## config.mk

```make
export PLATFORM = ihp-sg13g2
export DESIGN_NAME = fpcvt_flat
export DESIGN_NICKNAME = d
export VERILOG_FILES = /design/src/rtl/fpcvt_if.sv /design/src/rtl/fpcvt.sv /design/src/flat_wrapper.sv
export SDC_FILE = /design/constraint.sdc
export NUM_CORES = 1
export LEC_CHECK = 0
export BUFFER_PORTS_ARGS = -buffer_cell sg13g2_buf_2
export CAP_MARGIN = 20
export CORE_ASPECT_RATIO = 1.4
export CORE_MARGIN = 20
export CORE_UTILIZATION = 45
export DETAILED_ROUTE_END_ITERATION = 16
export GPL_TIMING_DRIVEN = 1
export HOLD_SLACK_MARGIN = 0.03
export PLACE_DENSITY = 0.65
export SYNTH_ARGS = -nofsm -noshare
export SYNTH_HDL_FRONTEND = slang
export SYNTH_SLANG_ARGS = --single-unit
export TNS_END_PERCENT = 5
```

## constraint.sdc

```tcl
create_clock -name clk -period 3.4 [get_ports clk]
set_input_delay 0.68 -clock clk [delete_from_list [all_inputs] [get_ports clk]]
set_output_delay 0.68 -clock clk [all_outputs]
set_load 0.01 [all_outputs]
```

## src/rtl/fpcvt_if.sv

```systemverilog
// fpcvt data bundle: 13-bit integer sample in, registered S/E/F code out.
// The master drives D; the slave (converter) drives S, E and F.
interface fpcvt_if;
    logic [12:0] D;
    logic        S;
    logic [2:0]  E;
    logic [4:0]  F;

    modport master (
        output D,
        input  S,
        input  E,
        input  F
    );

    modport slave (
        input  D,
        output S,
        output E,
        output F
    );
endinterface

```

## src/rtl/fpcvt.sv

```systemverilog
// Registered 13-bit two's-complement to 9-bit (S, E[2:0], F[4:0]) float converter.
// Value = (-1)^S * F * 2^E, round half up on the first dropped bit.
module fpcvt (
    input  logic    clk,
    input  logic    rst_n,
    fpcvt_if.slave  io
);
    logic [11:0] mag;
    logic [3:0]  lz;
    logic [5:0]  win;
    logic [4:0]  f0;
    logic        rbit;
    logic [2:0]  e0;
    logic [5:0]  f_inc;
    logic [2:0]  e_n;
    logic [4:0]  f_n;

    logic        s_q;
    logic [2:0]  e_q;
    logic [4:0]  f_q;

    // -4096 has no 12-bit magnitude; clamp it to the largest one
    always_comb begin
        mag = io.D[11:0];
        if (io.D == 13'h1000)
            mag = 12'hFFF;
        else if (io.D[12])
            mag = 12'(~io.D + 13'd1);
    end

    always_comb begin
        lz = 4'd12;
        for (int i = 0; i < 12; i++)
            if (mag[i])
                lz = 4'(11 - i);
    end

    // win holds the 5 significand bits plus the round bit below them
    always_comb begin
        win  = 6'(mag >> (4'd6 - lz));
        e0   = 3'd0;
        f0   = mag[4:0];
        rbit = 1'b0;
        if (lz <= 4'd6) begin
            e0   = 3'(4'd7 - lz);
            f0   = win[5:1];
            rbit = win[0];
        end
    end

    always_comb begin
        f_inc = {1'b0, f0} + {5'd0, rbit};
        e_n   = e0;
        f_n   = f_inc[4:0];
        if (f_inc[5]) begin
            if (e0 == 3'd7) begin
                e_n = 3'd7;
                f_n = 5'd31;
            end else begin
                e_n = e0 + 3'd1;
                f_n = 5'b10000;
            end
        end
    end

    always_ff @(posedge clk or negedge rst_n) begin
        if (!rst_n) begin
            s_q <= 1'b0;
            e_q <= 3'd0;
            f_q <= 5'd0;
        end else begin
            s_q <= io.D[12];
            e_q <= e_n;
            f_q <= f_n;
        end
    end

    assign io.S = s_q;
    assign io.E = e_q;
    assign io.F = f_q;
endmodule

```

## src/flat_wrapper.sv

```systemverilog
// flat-port wrapper written by rule: the top's interface ports become plain ports
module fpcvt_flat 
  (clk, rst_n, io_D, io_S, io_E, io_F);
  fpcvt_if io_i ();
  input  logic clk;
  input  logic rst_n;
  input wire logic [$bits(io_i.D)-1:0] io_D;
  output wire logic [$bits(io_i.S)-1:0] io_S;
  output wire logic [$bits(io_i.E)-1:0] io_E;
  output wire logic [$bits(io_i.F)-1:0] io_F;
  assign io_i.D = io_D;
  assign io_S = io_i.S;
  assign io_E = io_i.E;
  assign io_F = io_i.F;
  fpcvt u_core (.clk(clk), .rst_n(rst_n), .io(io_i));
endmodule
```

* Word level (Yosys, flattened, before mapping) *
Index checks and enable logic that the tools add are counted.

storage, ports and cells
  register bits = 9
  latch bits = 0
  bits in writable memories = 0
  memory bits (read-only) = 0
  input bits = 15
  output and inout port bits = 9
  memories kept = 0

cells by class
  add/sub/neg operators = 5
  $mul = 0
  div/mod/pow operators = 0
  magnitude comparators = 1
  equal/unequal tests = 2
  shift-type cells = 1
  muxes and demuxes = 21
  bitwise logic cells = 1
  reductions and logical operators = 0

operators by type and width
  operator                 number
  $mux W4                  9
  $mux W12                 2
  $mux W3                  7
  $eq A13 B13 Y1 const B   1
  $add A12 B1 Y12 const B  1
  $not A12 Y12             1
  $shr A12 B4 Y6           1
  $mux W5                  2
  $add A5 B1 Y6            1
  $le A4 B3 Y1 const B     1
  $sub A3 B4 Y4 const A    1
  $add A3 B1 Y3 const B    1
  $eq A3 B3 Y1 const B     1
  $sub A3 B3 Y3 const A    1
  $mux W1                  1

* Depth between registers and ports, before layout *
Gate-level depths: netlist of run 1.

  depth in word-level cells = 21
  gate-level depth with buffers = 16
  depth with buffers taken out = 12

* Worst setup path after synthesis of run 1 *
Ideal clock, no wire load.

  path type = input-to-reg
  from = in io_D[2]
  to = reg u_core.e_q[1], in the netlist u_core.io.E[1]
  setup time = 0.122 ns
  arrival = 2.812 ns
  data required time = 3.278 ns
  path slack = 0.466 ns
  stages = 16
  buffers on the path = 4
  path through = buf_16 or4_1 buf_4 nor4_2 a221oi_1 buf_2 nor2b_2 nor2_2 o21ai_1 a221oi_1 o21ai_1 a221oi_1 and3_1 buf_8 and2_2 mux2_1

on the way
  word-level cells in the longest chain between the ends = 19

ends and longest elaborated chain
  what                                            line                      RTL
  start, declared                                 flat_wrapper.sv:7         input wire logic [$bits(io_i.D)-1:0] io_D;
  $not A12 Y12 or $eq A13 B13 Y1 (tied branches)  fpcvt.sv:28, fpcvt.sv:25
  $add A12 B1 Y12 or $mux W12 (tied branches)     fpcvt.sv:28, fpcvt.sv:25
  $mux W12 or $mux W3 (tied branches)             fpcvt.sv:27, fpcvt.sv:34
  $mux W12 (*)                                    fpcvt.sv:25               if (io.D == 13'h1000)
  $mux W3 (2 in a row)                            fpcvt.sv:34               if (mag[i])
  $mux W4 (8 in a row)                            fpcvt.sv:34
  $sub A3 B4 Y4 (tied with other cells)           fpcvt.sv:40               win = 6'(mag >> (4'd6 - lz));
  $shr A12 B4 Y6 or $mux W3 (tied branches)       fpcvt.sv:40, fpcvt.sv:44
  $mux W5 (tied with other cells)                 fpcvt.sv:44               if (lz <= 4'd6) begin
  $add A5 B1 Y6 or $mux W3 (tied branches)        fpcvt.sv:52, fpcvt.sv:56
  $mux W3 (*)                                     fpcvt.sv:55               if (f_inc[5]) begin
  named net u_core.e_n[1]                         fpcvt.sv:15               logic [2:0] e_n;
  end signal, assigned                            fpcvt.sv:73               e_q <= e_n;
  end, declared                                   fpcvt.sv:19               logic [2:0] e_q;

The timed path passes the listed nets; every way through them passes the cells marked *.

* Worst setup path after layout of run 1 *
Same ends and word-level chain as after synthesis.

==> results of run 1 <==
## worst max-delay path: stages
cell and delay (ns):
buf_2 0.07, buf_1 0.14, or4_1 0.30, nor4_2 0.22, buf_1 0.20, a21oi_1 0.10
nand2_1 0.11, nand2_1 0.11, o21ai_1 0.23, mux2_1 0.17, a22oi_1 0.10, a221oi_1 0.24
and3_1 0.23, and2_2 0.15, mux2_1 0.15
## registers in the layout, indices dropped and copies added (netlist names)
name,cells
u_core.io.S,1
u_core.io.E,3
u_core.io.F,5
## per-layer routing
layer | share of wire, % | vias to the layer above | global-route usage (%)
Metal5 | 0 | - | 0
Metal4 | 13 | 0 | 0.112
Metal3 | 39 | 183 | 9.16
Metal2 | 48 | 1189 | 19.9
Metal1 | - | 1302 | -
## cell type report
class                   count  area, um^2  area share (%)
flip-flops and latches      9         441            11.2
repair buffers             58         468            11.9
clock buffers               3        43.5            1.11
inverters                  17        92.5            2.36
clock inverters             1        5.44           0.139
multi-input cells         287        2870            73.2
## power groups by stage
stage / clock, W / combinational [W] / sequential, W
floorplan: 0 / 0.000137 / 0.000169
global placement: 0 / 0.000191 / 0.000165
detailed placement: 0 / 0.000192 / 0.000165
CTS: 0.0000549 / 0.000192 / 0.000164
global route: 0.0000579 / 0.000214 / 0.000165
finish: 0.0000533 / 0.000194 / 0.000163
## Yosys cell counts (all sizes together), types with 12 or more instances
master  instances
a21oi          27
a21o           12
inv            17
nor4           12
nor2           41
o21ai          39
and2           14
buf            24
nand3          21
nand2b         12
a221oi         15
nand2          30
## what timing repair did
action / 4_1_cts / 5_1_grt
endpoints found under the hold margin: 0 / 0
setup buffers: 0 / 1
endpoints found under the setup margin: 0 / 1
## cell families after synthesis
| family | synth area share, % |
|---|---|
| flops | 12.0 |
| xor+xnor | 0.789 |
| compound gates | 29.1 |
| simple gates | 44.2 |
| mux | 3.94 |
| buf+inv | 9.96 |
## worst paths after layout
check                          from                       end  slack (ns)  depth (start not counted)
setup / recovery            io_D[2]  u_core.io.E[1]$_DFF_PN0_        0.24                         15
hold / removal                rst_n     u_core.io.S$_DFF_PN0_        0.68                          1
max in group asynchronous     rst_n  u_core.io.F[0]$_DFF_PN0_        2.47                          2
min in group clk           io_D[12]     u_core.io.S$_DFF_PN0_        0.88                          3
## metrics by stage
step	hold WS, ns	power (W)	utilization (%)	instance area, um^2
after global routing	0.675	0.000437	50.7	3920
after detailed placement	0.846	0.000357	50.0	3870
after global placement	0.847	0.000356	50.0	3870
after floorplan	0.712	0.000306	-	3680
after CTS	0.677	0.000411	50.6	3920
final	0.679	0.000411	50.7	3920
==> metrics.log, run 1 <==
INFO  metric result_of_the_run = complete, no violations
INFO  metric total_number_of_tap_cells = 0
INFO  metric cts_root_buffer = buf_4
INFO  metric leakagePower = 248 nW
INFO  metric antenna_found_initial = 0
INFO  metric drt-total-wl = about 8.6 mm
INFO  metric dieArea = between 15000 and 20000 um^2
INFO  metric synth.top_cells.by_area = dfrbpq_1 (12%), o21ai_1 (9.6%), nor2_1 (7.9%)
INFO  metric grt_setup_unrepaired = false
INFO  metric final.setup.tns = 0 ns
INFO  metric cellInternalPower = approximately 0.00027 W
INFO  metric synth.largest_area_cell = dfrbpq_1
INFO  metric globalRouteOverflowTotal = 0
INFO  metric drt_first_iter_violations = 284
INFO  metric ioPinCount = 24
INFO  metric detailroute.via_count = 2674
INFO  metric cts-hold-fix-buffers = 0
INFO  metric place_ws = ~0.054 ns
INFO  metric max-vdd-ir-drop = 1.29 mV
INFO  metric path_clk_slew = 0.03 ns
INFO  metric syn_avg_cell_area = 10.9 um^2
INFO  metric cap_violations = 0
INFO  metric flow.area_growth_from_synthesis = 6.60%
INFO  metric floorplan.core_area = 7740 um^2
INFO  metric synthesis.nets = 352
INFO  metric metal4_length = 1.09 mm
INFO  metric finalHoldViolations = 0
INFO  metric detailroute.wirelength.metal3 = 3.40 mm
INFO  metric crit_type = input pin to flop
INFO  metric clock_tree.buffer_depth = 2
INFO  metric layout_commonest_cell = nor2_1
INFO  metric htreeDepth = 1
INFO  metric syn-instance-count = 337
INFO  metric detail_route.drc_violations = 0
INFO  metric power_switching_share = 33.9%
INFO  metric final_net_count = 391
INFO  metric mostFrequentLayoutCells = nor2_1 (40), o21ai_1 (39), buf_1 (32)
INFO  metric core.rowCount = 27
INFO  metric yosysWarningCount = 1
INFO  metric worstHoldPathType = input pin to async pin
INFO  metric yosys_most_used_dff = dfrbpq_1
INFO  metric critical_path.max_fanout = 8
INFO  metric vias_per_cell = 7.13
INFO  metric synth-seq-cells = 9
INFO  metric transition_time_at_the_pin_with_the_least_slew_margin = 0.443 ns
INFO  metric drive_above_1_share = 10.7%
INFO  metric global_placement_routability_congestion = 0.528
INFO  metric end_kind = flop
INFO  metric final.min_clock_period = 3.16 ns
INFO  metric max_clock_freq = 317 MHz
INFO  metric startpoint_type = input pin
INFO  metric synth_cell_type_count = 36
INFO  metric slew_limit_headroom = 82.3%
INFO  metric setup_viol_count_final = 0
INFO  metric die_height = 147 um
INFO  metric power_frac_clock = 13.0%
INFO  metric grt_pass1_vias = 2401
INFO  metric finish.cell_count_without_fillers = 375
INFO  metric post-synth-top-area-fraction = 12.0%
INFO  metric cp.required = 3.45 ns
INFO  metric antenna_cells = 0
INFO  metric io_buffer_count = 23
INFO  metric cp.arrival = 3.20 ns
INFO  metric post_drt_wl_per_cell = 23.1 um
INFO  metric switchingPower = 0.000139 W
INFO  metric gr-usage-all-layers = 6.93%
INFO  metric tritoncts_clock_tree = built
INFO  metric cellPowerDensity = 105 nW/um^2
INFO  metric fill_cells = 493
INFO  metric fanout_violations = 0
INFO  metric clock_sinks = 9
INFO  metric pin_count_of_the_biggest_net_entering_global_routing = 9
INFO  metric post-place-cells = 370
INFO  metric cts_made_buffers = 3
INFO  metric antenna_violating_nets_post_route = 0
INFO  metric share_seq_of_total_power = 39.8%
INFO  metric power_frac_comb = 47.2%
INFO  metric global_route_wire_length_before_repair = approximately 14 mm
INFO  metric width_of_the_chip = ~120 um
INFO  metric start_util = 47.6%
INFO  metric fin_ws = 0.243 ns
INFO  metric tritonroute_pass_1_iters = 5
INFO  metric final-max-slew-violation-count = 0
INFO  metric metal2Wirelength = 4.15 mm
INFO  metric synth.yosys.seq_area_share = between 10% and 20%
INFO  metric finalCritPeriodShare = 92.8%
INFO  metric ctsResizeCount = 0
INFO  metric synth.cell_area = 3680 um^2
INFO  metric post-dp-hpwl = 7.33 mm
No activity file was read; power rests on OpenSTA's default activity.
==> inputs of run 2 (changes only) <==
==> constraint.sdc (replaced) <==
create_clock -name clk -period 3.4 [get_ports clk]
set_input_delay 0.34 -clock clk [delete_from_list [all_inputs] [get_ports clk]]
set_output_delay 0.34 -clock clk [all_outputs]
set_load 0.01 [all_outputs]
==> run 2 against run 1 <==
Sequential cell count unchanged. Largest power group unchanged. Highest routed layer is now Metal5. Worst setup slack improved by 0.26 ns. Cell area shrank 1.1%. Sequential power barely moved. Via count is 1.9% lower. Hold slack got worse by 0.34 ns.
==> metrics.log, run 2 (same netlist as run 1, synthesis figures left out) <==
INFO  metric finalCritPeriodShare = 85.2% (-7.7 points)
INFO  metric final_net_count = 386 (-1.3%)
INFO  metric gr-usage-all-layers = 7.08% (+0.16 points)
INFO  metric largest_register_ff_count = 5 (unchanged)
INFO  metric setup_viol_count_final = 0 (unchanged)
INFO  metric die_height = 147 um (unchanged)
INFO  metric clock_sinks = 9 (unchanged)
INFO  metric metal4_length = 1.15 mm (+5.3%)
INFO  metric path_clk_slew = 0.03 ns (about the same)
INFO  metric cp.required = 3.45 ns (about the same)
INFO  metric finish.cell_count_without_fillers = 370 (-1.3%)
INFO  metric detailroute.via_count = 2624 (-1.9%)
INFO  metric tritoncts_clock_tree = built
INFO  metric critical_path.max_fanout = 8 (unchanged)
INFO  metric crit_type = input pin to flop
INFO  metric final.setup.tns = 0 ns (unchanged)
INFO  metric cts_made_buffers = 3 (unchanged)
INFO  metric cts_root_buffer = buf_4
INFO  metric ctsResizeCount = 0 (unchanged)
INFO  metric metal2Wirelength = 4.52 mm (+8.9%)
INFO  metric dieArea = 17100 um^2 (unchanged)
INFO  metric tritonroute_pass_1_iters = 5 (unchanged)
INFO  metric vias_per_cell = 7.09 (-0.54%)
INFO  metric detail_route.drc_violations = 0 (unchanged)
INFO  metric fill_cells = 510 (+3.4%)
INFO  metric final.min_clock_period = 2.90 ns (-0.261 ns)
INFO  metric global_route_wire_length_before_repair = 14.3 mm (+0.56%)
INFO  metric drt-total-wl = 8.99 mm (+4.0%)
INFO  metric global_placement_routability_congestion = 0.548 (+3.7%)
INFO  metric total_number_of_tap_cells = 0 (unchanged)
INFO  metric end_kind = flop
INFO  metric flow.area_growth_from_synthesis = 5.47%
INFO  metric detailroute.wirelength.metal3 = 3.31 mm (-2.8%)
INFO  metric start_util = 47.6% (unchanged)
INFO  metric pin_count_of_the_biggest_net_entering_global_routing = 9 (unchanged)
INFO  metric post-place-cells = 366 (-1.1%)
INFO  metric clock_tree.buffer_depth = 2 (unchanged)
INFO  metric htreeDepth = 1 (unchanged)
INFO  metric layout_commonest_cell = nor2_1
INFO  metric grt_setup_unrepaired = false
INFO  metric slew_limit_headroom = 85.0% (+2.6 points)
INFO  metric fin_util = 50.2% (-0.54 points)
INFO  metric width_of_the_chip = 116 um (unchanged)
INFO  metric worst_setup_path_startpoint = io_D[3]
INFO  metric leakagePower = 248 nW (about the same)
INFO  metric globalRouteOverflowTotal = 0 (unchanged)
INFO  metric drt_first_iter_violations = 299 (+5.3%)
INFO  metric result_of_the_run = complete, no violations
INFO  metric cap_violations = 0 (unchanged)
INFO  metric cellPowerDensity = 106 nW/um^2 (+1.5%)
INFO  metric max_clock_freq = 345 MHz (+9.0%)
INFO  metric grt_pass1_vias = 2343 (-2.4%)
INFO  metric mostFrequentLayoutCells = nor2_1 (40), o21ai_1 (39), buf_1 (30)
INFO  metric startpoint_type = input pin
INFO  metric io_buffer_count = 23 (unchanged)
INFO  metric antenna_cells = 0 (unchanged)
INFO  metric finalPower = 0.000413 W (+0.47%)
INFO  metric worstHoldPathType = input pin to async pin
INFO  metric fanout_violations = 0 (unchanged)
INFO  metric max-vdd-ir-drop = 1.25 mV (-2.7%)
INFO  metric ioPinCount = 24 (unchanged)
INFO  metric cts-hold-fix-buffers = 0 (unchanged)
INFO  metric transition_time_at_the_pin_with_the_least_slew_margin = 0.377 ns (-0.0660 ns)
INFO  metric post-dp-hpwl = 7.55 mm (+3.1%)
INFO  metric post_drt_wl_per_cell = 24.3 um (+5.4%)
INFO  metric antenna_violating_nets_post_route = 0 (unchanged)
INFO  metric final-max-slew-violation-count = 0 (unchanged)
INFO  metric cp.arrival = 2.94 ns (-0.26 ns)
INFO  metric postCtsSetupRepairBufs = 0 (unchanged)
INFO  metric finalHoldViolations = 0 (unchanged)
INFO  metric antenna_found_initial = 0 (unchanged)
INFO  metric drive_above_1_share = 10.0% (-0.67 points)
INFO  metric floorplan.core_area = 7740 um^2 (unchanged)
INFO  metric core.rowCount = 27 (unchanged)
[run 2: critical path, cell delays in order]
cell      delay [ns]
buf_2           0.09
nor4_2          0.35
nand2_2         0.13
and4_1          0.12
nor4_2          0.17
nand3_1         0.33
buf_1           0.19
nor2_1          0.11
a221oi_1        0.16
mux2_1          0.15
a221oi_1        0.25
and3_1          0.24
and2_2          0.14
mux2_1          0.15
[run 2: metal layers]
| layer | global-route usage, % | part of all wire (%) |
|---|---|---|
| Metal2 | 20.3 | 50 |
| Metal3 | 8.56 | 37 |
| Metal4 | 1.29 | 13 |
| Metal5 | 0 | 0.12 |
[run 2: cell type report]
class	instances	area [um^2]	share of cell area [%]
Clock buffer	3	43.5	1.12
Clock inverter	1	5.44	0.140
Inverter	17	92.5	2.38
Multi-Input combinational cell	287	2870	74.0
Sequential cell	9	441	11.4
Timing Repair Buffer	53	426	11.0
[run 2: how the worst max path moves through the flow]
| stage | endpoint |
|---|---|
| floorplan | u_core.io.E[1]$_DFF_PN0_ |
| global placement | u_core.io.E[1]$_DFF_PN0_ |
| detailed placement | u_core.io.E[1]$_DFF_PN0_ |
| CTS | u_core.io.E[1]$_DFF_PN0_ |
| global route | u_core.io.E[1]$_DFF_PN0_ |
| finish | u_core.io.E[1]$_DFF_PN0_ |
[run 2: power by group]
| group | total, W | internal [W] | switching (W) |
|---|---|---|---|
| Combinational | 0.000195 | 0.0000762 | 0.000119 |
| Sequential | 0.000163 | 0.000161 | 0.00000227 |
| Clock | 0.0000536 | 0.0000331 | 0.0000203 |
| Total | 0.000413 | 0.000270 | 0.000142 |
[run 2: stage by stage]
stage | hold WS, ns | area (um^2) | setup WS (ns)
after detailed placement | 0.505 | 3830 | 0.379
after global placement | 0.508 | 3830 | 0.393
final | 0.339 | 3880 | 0.505
after global routing | 0.335 | 3880 | 0.334
after floorplan | 0.372 | 3680 | 0.806
after CTS | 0.337 | 3880 | 0.551
==> inputs of run 3 (changes only) <==
CELL_PAD_IN_SITES_DETAIL_PLACEMENT = 2   (was not set)
CELL_PAD_IN_SITES_GLOBAL_PLACEMENT = 2   (was not set)
CORE_UTILIZATION = 39   (was 45)
PLACE_DENSITY = 0.91   (was 0.65)
clock period = 3.5 ns   (was 3.4 ns; I/O delays follow)
==> run 3 against run 2 <==
Non-clock buffer count fell by 4. Routed wire length rose by 27%. Worst setup slack got worse by 0.22 ns. Critical path type unchanged. Largest cell class unchanged.
==> metrics.log, run 3 (same netlist as run 1, synthesis figures left out) <==
INFO  metric crit_type = input pin to flop
INFO  metric max_clock_freq = 311 MHz
INFO  metric ioPinCount = 24 (unchanged)
INFO  metric worstPathCellList = buf_2 -> nor4_2 -> nand4_1 -> a221oi_1 -> nor2b_2 -> nor2_2 -> o21ai_1 -> a221oi_1 -> a22oi_1 -> a221oi_1 -> and3_1 -> and2_2 -> mux2_1
INFO  metric antenna_found_initial = 0 (unchanged)
INFO  metric floorplan.core_area = 8940 um^2 (+16%)
INFO  metric slew_limit_headroom = 79.5% (-5.4 points)
INFO  metric leakagePower = 314 nW (+26%)
INFO  metric critical_path.max_stage_delay = 0.52 ns (+0.17 ns)
INFO  metric total_number_of_tap_cells = 0 (unchanged)
INFO  metric detailroute.wirelength.metal3 = 4.18 mm (+26%)
INFO  metric final-max-slew-violation-count = 0 (unchanged)
INFO  metric detail_route.drc_violations = 0 (unchanged)
INFO  metric cts-hold-fix-buffers = 0 (unchanged)
INFO  metric cp.buffers_inverters = 1 (-1)
INFO  metric antenna_violating_nets_post_route = 0 (unchanged)
INFO  metric final_net_count = 382 (-1.0%)
INFO  metric htreeDepth = 1 (unchanged)
INFO  metric cellPowerDensity = 107 nW/um^2 (+0.56%)
INFO  metric path_clk_slew = 0.04 ns (about the same)
INFO  metric io_buffer_count = 23 (unchanged)
INFO  metric cp.arrival = 3.26 ns (+0.32 ns)
INFO  metric pin_count_of_the_biggest_net_entering_global_routing = 9 (unchanged)
INFO  metric dieArea = 18900 um^2 (+11%)
INFO  metric clock_tree.buffer_depth = 2 (unchanged)
INFO  metric die_height = 155 um (+5.4%)
INFO  metric timing.critical_path.slowest_stage_cell = a221oi_1
INFO  metric post_drt_wl_per_cell = 31.3 um (+29%)
INFO  metric result_of_the_run = complete, no violations
INFO  metric fill_cells = 697 (+37%)
INFO  metric global_route_wire_length_before_repair = 17.9 mm (+25%)
INFO  metric finalHoldViolations = 0 (unchanged)
INFO  metric global_placement_routability_congestion = 0.548 (+0.11%)
INFO  metric detailroute.via_count = 2664 (+1.5%)
INFO  metric ctsResizeCount = 0 (unchanged)
INFO  metric finalCritPeriodShare = 91.9%
INFO  metric postCtsSetupRepairBufs = 0 (unchanged)
INFO  metric max-vdd-ir-drop = 0.775 mV (-38%)
INFO  metric end_kind = flop
INFO  metric gr-usage-all-layers = 8.30% (+1.2 points)
INFO  metric worst_path_dominant_cell_family = compound AO/OA/AOI/OAI gates
INFO  metric start_util = 41.2% (-6.4 points)
INFO  metric largest_register_ff_count = 5 (unchanged)
INFO  metric place_ws = 0.125 ns (-0.255 ns)
INFO  metric drive_above_1_share = 10.1% (+0.11 points)
INFO  metric drt-total-wl = 11.4 mm (+27%)
INFO  metric final.min_clock_period = 3.22 ns
INFO  metric fin_ws = 0.283 ns (-0.222 ns)
INFO  metric metal2Wirelength = 6.37 mm (+41%)
INFO  metric clock_sinks = 9 (unchanged)
INFO  metric mostFrequentLayoutCells = nor2_1 (40), o21ai_1 (39), nand2_1 (29)
INFO  metric post-dp-hpwl = 9.80 mm (+30%)
INFO  metric antenna_cells = 0 (unchanged)
INFO  metric crit_top_cell = a221oi_1
INFO  metric tritoncts_clock_tree = built
INFO  metric transition_time_at_the_pin_with_the_least_slew_margin = 0.513 ns (+0.136 ns)
INFO  metric critical_path.max_fanout = 8 (unchanged)
INFO  metric cap_violations = 0 (unchanged)
INFO  metric grt_pass1_vias = 2645 (+13%)
INFO  metric cp.required = 3.55 ns (+0.10 ns)
INFO  metric layout_commonest_cell = nor2_1
INFO  metric width_of_the_chip = 122 um (+4.9%)
INFO  metric grt_setup_unrepaired = false
INFO  metric drt_first_iter_violations = 198 (-34%)
INFO  metric globalRouteOverflowTotal = 0 (unchanged)
INFO  metric core.rowCount = 29 (+7.4%)
INFO  metric worstHoldPathType = input pin to async pin
INFO  metric flow.area_growth_from_synthesis = 4.68%
INFO  metric vias_per_cell = 7.28 (+2.6%)
INFO  metric metal4_length = 896 um (-22%)
INFO  metric setup_viol_count_final = 0 (unchanged)
INFO  metric tritonroute_pass_1_iters = 4 (-1)
INFO  metric startpoint_type = input pin
INFO  metric fanout_violations = 0 (unchanged)
INFO  metric final.setup.tns = 0 ns (unchanged)
INFO  metric cts_made_buffers = 3 (unchanged)
INFO  metric cts_root_buffer = buf_4
[run 3: cell types whose count changed in the layout (fill, tap and decap cells not counted)]
cell / change
buf_1: -4
[run 3: final cells by class]
type	count	area (um^2)	area share, %
inverters	17	92.5	2.40
repair buffers	49	397	10.3
multi-input cells	287	2870	74.6
clock buffers	3	43.5	1.13
clock inverters	1	5.44	0.141
flip-flops and latches	9	441	11.4
[run 3: path summary, 6_finish.rpt]
kind                       startpoint                  endpoint  slack, ns  cells after the start
max in group asynchronous       rst_n  u_core.io.F[0]$_DFF_PN0_       2.89                      2
min in group clk             io_D[12]     u_core.io.S$_DFF_PN0_       0.52                      2
worst min-delay path            rst_n  u_core.io.F[4]$_DFF_PN0_       0.35                      1
worst max-delay path          io_D[3]  u_core.io.E[1]$_DFF_PN0_       0.28                     13
[run 3: stage by stage]
stage,instances,hold WS [ns],util (%),total power [W],cell area [um^2]
floorplan,337,0.382,-,0.000298,3680
global placement,362,0.514,42.5,0.000347,3800
detailed placement,362,0.516,42.5,0.000358,3800
CTS,366,0.346,43.1,0.000411,3850
global route,366,0.340,43.1,0.000439,3850
finish,366,0.348,43.1,0.000412,3850
[run 3: per-layer routing]
metal   vias to the layer above  part of all wire (%)  track usage, %
Metal2                     1265                    56            23.7
Metal3                      113                    37            10.3
Metal1                     1286                     -               -
Metal5                        -                     0               0
Metal4                        0                   7.8           0.613
[run 3: report_power, final]
| group | switching [W] | internal (W) |
|---|---|---|
| Clock | 0.0000209 | 0.0000322 |
| Combinational | 0.000126 | 0.0000731 |
| Sequential | 0.00000264 | 0.000157 |
| Total | 0.000150 | 0.000262 |
